`src/rtl/serial_add_sub_ctrl.sv`:
```
// -----------------------------------------------------------------------------
// serial_add_sub_ctrl
//
// Bit-serial two's-complement adder/subtractor. A single full adder is
// time-shared across all WIDTH bits, one bit per clock, LSB first. A
// start/busy/done handshake sequences each operation: an operation occupies
// WIDTH+2 cycles from the start edge to the earliest next start edge.
//
// Subtraction is A + ~B + 1: B is inverted when it is loaded and the carry
// flop is preset to 1.
//
// Ports:
//   clk_i       clock, all state updates on the rising edge
//   rst_ni      synchronous active-low reset
//   start_i     request a new operation (sampled only in IDLE)
//   sub_i       0 = A+B, 1 = A-B (sampled with start_i)
//   a_i, b_i    operands (sampled with start_i)
//   busy_o      high while an operation is in progress (RUN or DONE)
//   done_o      one-cycle pulse: result/flags were just updated
//   result_o    last completed sum/difference, held until the next completion
//   carry_o     carry out of the MSB (for subtract: 1 = no borrow)
//   overflow_o  signed overflow of the last completed operation
// -----------------------------------------------------------------------------

module full_adder (
    input  logic a_i,
    input  logic b_i,
    input  logic c_in,
    output logic sum_o,
    output logic carry_o
);
    assign sum_o   = a_i ^ b_i ^ c_in;
    assign carry_o = (a_i & b_i) | (a_i & c_in) | (b_i & c_in);
endmodule

module serial_add_sub_ctrl #(
    parameter int WIDTH = 4
) (
    input  logic             clk_i,
    input  logic             rst_ni,
    input  logic             start_i,
    input  logic             sub_i,
    input  logic [WIDTH-1:0] a_i,
    input  logic [WIDTH-1:0] b_i,
    output logic             busy_o,
    output logic             done_o,
    output logic [WIDTH-1:0] result_o,
    output logic             carry_o,
    output logic             overflow_o
);
    localparam int CNT_W = (WIDTH > 2) ? $clog2(WIDTH) : 1;
    localparam logic [CNT_W-1:0] LAST_BIT    = CNT_W'(WIDTH - 1);
    localparam logic [CNT_W-1:0] PRE_MSB_BIT = CNT_W'(WIDTH - 2);

    typedef enum logic [1:0] {
        IDLE = 2'd0,
        RUN  = 2'd1,
        DONE = 2'd2
    } state_t;

    state_t           state_q, state_d;
    logic [WIDTH-1:0] opa_q, opb_q, acc_q;
    logic             cy_q, cy_msb_in_q;
    logic [CNT_W-1:0] cnt_q;
    logic             fa_sum, fa_carry;

    // The only arithmetic element: adds bit 0 of both shifters with the
    // running carry.
    full_adder u_fa (
        .a_i     (opa_q[0]),
        .b_i     (opb_q[0]),
        .c_in    (cy_q),
        .sum_o   (fa_sum),
        .carry_o (fa_carry)
    );

    // ---------------------------------------------------------------- FSM
    // NOTE: sequential state uses non-blocking (<=) so every flop samples
    // the pre-edge values of its neighbours, independent of block order.
    always_ff @(posedge clk_i) begin
        if (!rst_ni) state_q <= IDLE;
        else         state_q <= state_d;
    end

    // NOTE: next state is defaulted first so every path assigns it and no
    // latch is inferred.
    always_comb begin
        state_d = state_q;
        case (state_q)
            IDLE:    if (start_i) state_d = RUN;
            RUN:     if (cnt_q == LAST_BIT) state_d = DONE;
            DONE:    state_d = IDLE;
            default: state_d = IDLE;
        endcase
    end

    // ----------------------------------------------------------- datapath
    always_ff @(posedge clk_i) begin
        if (!rst_ni) begin
            opa_q       <= '0;
            opb_q       <= '0;
            acc_q       <= '0;
            cy_q        <= 1'b0;
            cy_msb_in_q <= 1'b0;
            cnt_q       <= '0;
            busy_o      <= 1'b0;
            done_o      <= 1'b0;
            result_o    <= '0;
            carry_o     <= 1'b0;
            overflow_o  <= 1'b0;
        end else begin
            case (state_q)
                IDLE: begin
                    if (start_i) begin
                        opa_q  <= a_i;
                        opb_q  <= b_i ^ {WIDTH{sub_i}};
                        cy_q   <= sub_i;
                        cnt_q  <= '0;
                        busy_o <= 1'b1;
                    end
                end
                RUN: begin
                    acc_q <= {fa_sum, acc_q[WIDTH-1:1]};
                    opa_q <= opa_q >> 1;
                    opb_q <= opb_q >> 1;
                    cy_q  <= fa_carry;
                    cnt_q <= cnt_q + 1'b1;
                    // Carry into the MSB; compared with the MSB carry-out
                    // it yields signed overflow.
                    if (cnt_q == PRE_MSB_BIT) cy_msb_in_q <= fa_carry;
                    if (cnt_q == LAST_BIT) begin
                        result_o   <= {fa_sum, acc_q[WIDTH-1:1]};
                        carry_o    <= fa_carry;
                        overflow_o <= fa_carry ^ cy_msb_in_q;
                        done_o     <= 1'b1;
                    end
                end
                DONE: begin
                    done_o <= 1'b0;
                    busy_o <= 1'b0;
                end
                default: begin
                    done_o <= 1'b0;
                    busy_o <= 1'b0;
                end
            endcase
        end
    end
endmodule

```
`config.mk`:
```
export PLATFORM = asap7
export DESIGN_NAME = serial_add_sub_ctrl
export DESIGN_NICKNAME = d
export VERILOG_FILES = /design/src/rtl/serial_add_sub_ctrl.sv
export SDC_FILE = /design/constraint.sdc
export NUM_CORES = 1
export LEC_CHECK = 0
export BUFFER_PORTS_ARGS = -buffer_cell BUFx2_ASAP7_75t_R
export CORE_ASPECT_RATIO = 1.75
export CORE_UTILIZATION = 30
export CORNER = BC
export DETAILED_ROUTE_END_ITERATION = 8
export PLACE_DENSITY = 0.59
export SLEW_MARGIN = 5
export SYNTH_ARGS = -nofsm -noshare
export SYNTH_HDL_FRONTEND = slang
export SYNTH_SLANG_ARGS = --single-unit
export TNS_END_PERCENT = 100
```
`constraint.sdc`:
```
# times in ps, capacitances in fF
create_clock -name clk_i -period 400 [get_ports clk_i]
set_input_delay 80 -clock clk_i [delete_from_list [all_inputs] [get_ports clk_i]]
set_output_delay 80 -clock clk_i [all_outputs]
set_load 1 [all_outputs]
```
==> results of run 1 <==
==> stage by stage <==
stage                 util  instance area (µm²)  hold slack, ps  total power, mW
finish              0.3693                20.35           50.88           0.1776
global route        0.3693                20.35           53.59           0.1823
CTS                 0.3693                20.35           51.13           0.1785
detailed placement  0.3640                20.06           49.26           0.1395
global placement    0.3640                20.06           49.64           0.1389
floorplan                -                17.26           47.86           0.1347
==> critical path, stage by stage (launching register included) <==
cell and delay (ps):
DFFHQNx1 64, INVx2 33, AND4x2 52, AO21x1 18, AND2x2 14
==> cell type report <==
cell class | instances | area (µm²) | area share
flip-flops and latches | 25 | 7.290 | 0.3582
inverters | 22 | 1.050 | 0.05158
clock buffers | 4 | 0.2916 | 0.01433
repair buffers | 19 | 1.385 | 0.06805
well taps | 72 | 2.100 | 0.1032
multi-input cells | 79 | 8.238 | 0.4047
==> flip-flops by register name (all words and copies together), names as in the netlist <==
name,cells
overflow_o,1
cy_q,1
cy_msb_in_q,1
acc_q,3
opb_q,4
busy_o,1
result_o,4
done_o,1
cnt_q,2
opa_q,4
state_q,2
carry_o,1
==> layout by cell type, fill, tap and decap left out <==
master / count
DFFHQNx1: 25
AO21x1: 5
AND3x1: 8
OA211x2: 15
XNOR2x2: 1
BUFx2: 23
AND4x2: 1
OR3x4: 1
NAND2x1: 20
XOR2x2: 4
INVx1: 19
AOI21x1: 2
FAx1: 1
AND2x2: 4
OR4x2: 1
AO32x1: 1
OR3x1: 3
INVx2: 2
AND5x1: 3
INVx5: 1
OA21x2: 6
AND4x1: 3
==> final timing paths <==
kind | slack [ps] | endpoint | startpoint
min | 51 | opb_q[3]$_SDFFE_PN0P_ | opb_q[3]$_SDFFE_PN0P_
min reg2reg | 51 | opb_q[3]$_SDFFE_PN0P_ | opb_q[3]$_SDFFE_PN0P_
max | 211 | done_o$_SDFFE_PN0P_ | state_q[0]$_SDFFE_PN0P_
max reg2reg | 211 | done_o$_SDFFE_PN0P_ | state_q[0]$_SDFFE_PN0P_
==> Yosys cell counts <==
library cell  count  share of area
AND3x1            8          0.041
AO32x1            1         0.0068
AND2x2            4          0.020
FAx1              1          0.012
INVx5             1         0.0059
XNOR2x2           1         0.0093
INVx2             2         0.0068
AND4x1            3          0.018
OA211x2          15           0.10
XOR2x2            4          0.037
OR3x4             1         0.0076
AOI21x1           2          0.014
BUFx2             5          0.021
DFFHQNx1         25           0.42
OA21x2            6          0.035
BUFx6f            1         0.0084
INVx1            19          0.048
AND4x2            1         0.0068
OR4x2             1         0.0068
AO21x1            5          0.025
AND5x1            3          0.020
BUFx3             2          0.010
OR3x1             3          0.015
NAND2x1          20           0.10
==> report_power, final <==
| group | total [mW] | internal (mW) | switching, mW |
|---|---|---|---|
| sequential | 0.105 | 0.100 | 0.00461 |
| clock | 0.0418 | 0.0135 | 0.0283 |
| combinational | 0.0311 | 0.0165 | 0.0146 |
==> cell families (layout without fill, tap and decap cells) <==
logic type,count (synthesis),after routing
flip-flops,25,25
AND/OR/NAND/NOR,44,44
adder cells (fa/ha/maj),1,1
AO/OA/AOI/OAI,29,29
XOR/XNOR,5,5
buffers and inverters,30,45
==> per-layer routing <==
| metal | vias to the layer above | track usage |
|---|---|---|
| M1 | 476 | - |
| M2 | 609 | 0.07877 |
| M3 | 51 | 0.08277 |
| M4 | 17 | 0.01395 |
| M5 | 0 | 0.02104 |
| M6 | 0 | 0 |
| M7 | - | 0 |
==> flow_summary.ini, run 1 <==
[timing]
setup_viol = 0
slew_viol_final = 0
fin_worst_skew_ps = 2.316
fin_crit_ps = 189.0
max_freq_mhz = 5290
hold_viol = 0
finalCritPeriodShare = 0.4726
rsz0062_at_grt = no
slew_headroom = 0.7225
worst_pin_slew_ps = 88.80
setup_slack_ps = 211.0
tns_ps = 0

[routing]
wl_per_cell_um = 1.303
drc_errors = 0
drt-pass1-iter-count = 3
m3WireLength_um = 151
drt_iter0_drc = 51
wl_m4_um = 19
via_per_inst = 5.217
wirelength_um = 288
via_count = 1153
top_layer = M5
ant_nets = 0
wl_m2_um = 100

[power]
p_per_area_nw_per_um2 = 8724
peakVddDrop_v = 0.002765
leakage_nw = 12.56

[run_status]
status = completed

[place]
dpl.hpwl_um = 220.7
place_inst = 217
port_buffers = 19
gp_congestion = 0.4846
pre_cts_ws_ps = 198.5

[global_routing]
grt_first_pass_wirelength_um = 490
grt_max_degree = 33
grt_use_total = 0.04042
grt_pass1_vias = 1150
grt_overflow_total = 0

[clock_tree]
cts_buffers = 3
clkTransAtPathRegs_ps = 29
cts_setup_buffers = 0
cts_tree = done
clk-insertion-delay-late_ps = 36
cts_resized = 0
ctsHtreeMaxLevel = 1
cts_root_buf = BUFx2
cts.path.max_buffers = 2
clock-sinks = 25
cts-hold-fix-buffers = 0

[cells_and_area]
drive_gt1_frac = 0.3960
layout.nets = 163
area_growth_pct = 17.90
fillCellCount = 295
diodes = 0
layout.cells.non_filler = 221

[job]
drv_cap = 0

[critical_path]
rr_worst_depth = 4
crit_path_max_fanout = 14
required_ps = 431
end_kind = flip-flop
start_kind = flip-flop
critical_path_class = reg -> reg
cp.arrival_ps = 220

[die]
start_util = 0.3132
core-area_um2 = 55.11
die_y_um = 12.04
die_w_um = 7.734
fp.dieArea_um2 = 93.08
io_pins = 20
rows = 36

[yosys]
synth-xor-area-share = 0.04645
synth_nets = 147
synth_compound_gate_area_share = 0.1824
syn_area_um2 = 17.26
synth_seq_cells = 25
syn_inst = 134
ys_warn_count = 1
yosysSeqAreaShare = 0.4223
synth_comb_area_leader = simple AND/OR/NAND/NOR gates
synthSimpleGateAreaFrac = 0.2365
yosysUniqueCellTypes = 24
syn_avg_cell_area_um2 = 0.1288
synth_fa_ha_area_frac = 0.01182

[worst_hold_path]
holdPathStages = 2
hp-class = reg -> reg
Power figures use the tool's default switching activity.
==> run 2: changes to the inputs <==
--- a/config.mk
+++ b/config.mk
@@ -10,7 +10,7 @@
 export CORE_UTILIZATION = 30
 export CORNER = BC
 export DETAILED_ROUTE_END_ITERATION = 8
-export PLACE_DENSITY = 0.59
+export PLACE_DENSITY = 0.61
 export SLEW_MARGIN = 5
 export SYNTH_ARGS = -nofsm -noshare
 export SYNTH_HDL_FRONTEND = slang
==> constraint.sdc (replaced) <==
# times in ps, capacitances in fF
create_clock -name clk_i -period 165 [get_ports clk_i]
set_input_delay 33 -clock clk_i [delete_from_list [all_inputs] [get_ports clk_i]]
set_output_delay 33 -clock clk_i [all_outputs]
set_load 1 [all_outputs]
==> flow_summary.ini, run 2 (same netlist as run 1, synthesis figures left out) <==
[critical_path]
crit_path_max_fanout = 14
cp.arrival_ps = 181
critical_path_class = reg -> reg
required_ps = 197
start_kind = flip-flop
end_kind = flip-flop

[die]
rows = 36
fp.dieArea_um2 = 93.08
start_util = 0.3132
core-area_um2 = 55.11
die_y_um = 12.04
die_w_um = 7.734
io_pins = 20

[run_status]
status = completed

[clock_tree]
cts_resized = 0
ctsHtreeMaxLevel = 1
clock-sinks = 25
cts_tree = done
cts_root_buf = BUFx2
cts-hold-fix-buffers = 0
clk-insertion-delay-late_ps = 38
cts_buffers = 3
cts.path.max_buffers = 2
cts_setup_buffers = 0
clkTransAtPathRegs_ps = 32

[timing]
fin_worst_skew_ps = 3.454
hold_viol = 0
rsz0062_at_grt = no
worst_pin_slew_ps = 51.89
slew_viol_final = 0
tns_ps = 0
slew_headroom = 0.8378
max_freq_mhz = 6719
finalCritPeriodShare = 0.9021
setup_viol = 0
fin_crit_ps = 148.8

[routing]
via_count = 1130
wirelength_um = 276
drc_errors = 0
via_per_inst = 4.956
drt_iter0_drc = 18
drt-pass1-iter-count = 2
wl_m4_um = 15
wl_per_cell_um = 1.211
m3WireLength_um = 142
wl_m2_um = 109
ant_nets = 0

[global_routing]
grt_busiest_layer = M2
grt_use_m4 = 0.01215
grt_first_pass_wirelength_um = 477
use_m2 = 0.08082
grt_use_total = 0.03803
m3_usage = 0.07830
grt_overflow_total = 0
grt_pass1_vias = 1131
grt_max_degree = 22

[cells_and_area]
diodes = 0
layout_commonest_cell = DFFHQNx1
largest_registers = opa_q x4, opb_q x4, result_o x4
area_growth_pct = 23.06
drive_gt1_frac = 0.4231
final_cell_mix = DFFHQNx1, BUFx2, NAND2x1
fillCellCount = 292
layout.cells.non_filler = 228
layout.nets = 170

[place]
gp_congestion = 0.4758
place_inst = 224
port_buffers = 19
dpl.hpwl_um = 215

[worst_hold_path]
hp-class = in -> reg

[power]
peakVddDrop_v = 0.008772
leakage_nw = 13.50
p_per_area_nw_per_um2 = 22280

[job]
drv_cap = 0
-- run 2: cell count changes in the layout (fill, tap and decap cells not counted), sizes merged --
| cell | before | now |
|---|---|---|
| BUF | 23 | 30 |
-- run 2: area by class of cell --
| cell class | count | area (µm²) | area share |
|---|---|---|---|
| clock buffer | 4 | 0.4520 | 0.02128 |
| inverter | 22 | 1.050 | 0.04942 |
| multi-input combinational | 79 | 8.238 | 0.3878 |
| sequential | 25 | 7.290 | 0.3432 |
| tap | 72 | 2.100 | 0.09883 |
| timing repair buffer | 26 | 2.114 | 0.09952 |
-- run 2: report_power, final --
part	switching, mW	internal (mW)	total [mW]
sequential	0.0101	0.243	0.253
clock	0.0715	0.0663	0.138
combinational	0.0375	0.0453	0.0828
total	0.119	0.354	0.473
-- run 2: metrics by stage --
stage | utilization | worst slack (ps) | cell area, µm² | hold slack [ps] | power [mW]
2_1_floorplan | - | 11.00 | 17.26 | 46.92 | 0.3266
3_3_place_gp | 0.3772 | 17.71 | 20.79 | 49.25 | 0.3438
3_5_place_dp | 0.3772 | 16.21 | 20.79 | 49.24 | 0.3445
4_1_cts | 0.3855 | 18.67 | 21.24 | 19.68 | 0.4758
5_1_grt | 0.3855 | 12.84 | 21.24 | 19.56 | 0.4845
6_report | 0.3855 | 16.16 | 21.24 | 19.58 | 0.4732
-- run 2: final timing paths --
kind,start,to,slack [ps],cells past startpoint
min,a_i[3],opa_q[3]$_SDFFE_PN0P_,20,3
min reg2reg,opb_q[3]$_SDFFE_PN0P_,opb_q[3]$_SDFFE_PN0P_,50,2
max,cnt_q[0]$_SDFFE_PN0P_,done_o$_SDFFE_PN0P_,16,4
max reg2reg,cnt_q[0]$_SDFFE_PN0P_,done_o$_SDFFE_PN0P_,16,4
-- run 2: per-layer routing --
layer / part of all wire / vias to the layer above
M1: - / 490
M2: 0.39 / 584
M3: 0.51 / 43
M4: 0.054 / 13
M5: 0.033 / 0
M6: 0 / 0
M7: 0 / -
-- run 2: critical path: stages, from the launching register on --
cell	delay [ps]
DFFHQNx1	56
INVx5	10
AND4x2	43
AO21x1	17
AND2x2	14
==> run 3: changes to the inputs <==
--- a/config.mk
+++ b/config.mk
@@ -9,8 +9,10 @@
 export CORE_ASPECT_RATIO = 1.75
 export CORE_UTILIZATION = 30
 export CORNER = BC
+export CTS_BUF_LIST = BUFx8_ASAP7_75t_R
 export DETAILED_ROUTE_END_ITERATION = 8
 export PLACE_DENSITY = 0.61
+export REMOVE_ABC_BUFFERS = 1
 export SLEW_MARGIN = 5
 export SYNTH_ARGS = -nofsm -noshare
 export SYNTH_HDL_FRONTEND = slang
==> flow_summary.ini, run 3 (same netlist as run 1, synthesis figures left out) <==
[routing]
wl_m2_um = 105
top_layer = M5
via_count = 1171
ant_nets = 0
drt_iter0_drc = 41
drc_errors = 0
wl_per_cell_um = 1.258
wirelength_um = 283
m3WireLength_um = 148
wl_m4_um = 18
via_per_inst = 5.204
drt-pass1-iter-count = 2

[place]
dpl.hpwl_um = 216.3
port_buffers = 19
gp_congestion = 0.4789
place_inst = 221
postPlaceCellArea_um2 = 20.41

[clock_tree]
cts.path.max_buffers = 2
cts_buffers = 3
cts_root_buf = BUFx8
clk-insertion-delay-late_ps = 35
clkTransAtPathRegs_ps = 13
ctsHtreeMaxLevel = 1
cts-hold-fix-buffers = 0
cts_tree = done
clock-sinks = 25
cts_setup_buffers = 0
cts_resized = 0

[cells_and_area]
final_util = 0.3810
final_cell_mix = DFFHQNx1, NAND2x1, INVx1, BUFx2, OA211x2
multi_input_area_um2 = 8.238
fillCellCount = 294
layout.nets = 167
diodes = 0
layout_commonest_cell = DFFHQNx1
area_growth_pct = 21.62
drive_gt1_frac = 0.4118
layout.cells.non_filler = 225
seq_area_um2 = 7.290
design_area_um2 = 21.00
largest_registers = opa_q x4, opb_q x4, result_o x4

[critical_path]
required_ps = 193
r2r_slack_ps = 15
start_kind = flip-flop
slowest_delay_ps = 51
cp.arrival_ps = 178
crit_path_max_fanout = 13
cp_cell_sequence = INVx1, AO21x1, NAND2x1, OA211x2
critical-path-slowest-cell = DFFHQNx1
critical_path_class = reg -> reg
end_kind = flip-flop

[timing]
slew_headroom = 0.7610
rsz0062_at_grt = no
tns_ps = 0
fin_crit_ps = 149.9
finalCritPeriodShare = 0.9083
hold_viol = 0
fin_worst_skew_ps = 1.519
setup_viol = 0
slew_viol_final = 0
worst_pin_slew_ps = 76.48
max_freq_mhz = 6673

[global_routing]
grt_pass1_vias = 1168
grt_overflow_total = 0
grt_max_degree = 33
grt_use_total = 0.03961
grt_first_pass_wirelength_um = 482

[power]
p_per_area_nw_per_um2 = 23440
peakVddDrop_v = 0.01075
leakage_nw = 13.31

[job]
drv_cap = 0

[run_status]
status = completed

[die]
die_y_um = 12.04
start_util = 0.3132
io_pins = 20
core-area_um2 = 55.11
rows = 36
die_w_um = 7.734
fp.dieArea_um2 = 93.08

[worst_hold_path]
hp-class = in -> reg
run 3: cell count changes in the layout (fill, tap and decap cells not counted):
cell    before  now
INVx2        2    3
BUFx2       22   19
BUFx6f       2    0
BUFx8        0    3
BUFx3        5    4
BUFx12       1    0
run 3: cell type report:
| type | count | area share |
|---|---|---|
| Clock buffer | 3 | 0.02500 |
| Clock inverter | 1 | 0.002778 |
| Inverter | 22 | 0.05000 |
| Multi-Input combinational cell | 79 | 0.3924 |
| Sequential cell | 25 | 0.3472 |
| Tap cell | 72 | 0.1000 |
| Timing Repair Buffer | 23 | 0.08264 |
run 3: per-layer routing:
layer	global-route usage	vias up
M1	-	484
M4	0.01575	14
M5	0.01717	0
M2	0.07451	635
M3	0.08437	38
M6	0	0
M7	0	-
run 3: stage by stage:
stage                     power, mW  setup slack (ps)  hold WS, ps
after floorplan              0.3200            -13.75        33.01
after global placement       0.3402             11.25        49.43
after detailed placement     0.3410             9.560        49.49
after CTS                    0.4944             15.20        24.11
after global routing         0.5060             8.363        24.01
final                        0.4921             15.14        23.97
run 3: worst paths after layout:
check                          startpoint                    end  cells after the start
setup / recovery  state_q[1]$_SDFFE_PN0P_  opa_q[1]$_SDFFE_PN0P_                      4
hold / removal                     a_i[3]  opa_q[3]$_SDFFE_PN0P_                      3
setup reg to reg  state_q[1]$_SDFFE_PN0P_  opa_q[1]$_SDFFE_PN0P_                      4
hold reg to reg     opb_q[3]$_SDFFE_PN0P_  opb_q[3]$_SDFFE_PN0P_                      2
run 3: power breakdown:
group	internal, mW	switching [mW]
Sequential	0.244	0.00981
Clock	0.0848	0.0738
Combinational	0.0424	0.0371
Total	0.371	0.121
run 3: worst max-delay path, delay by kind of cell (launching register included):
kind	cells	cell delay (ps)
AO/OA/AOI/OAI	2	62
buffers and inverters	1	13
flip-flops	1	51
AND/OR/NAND/NOR	1	15
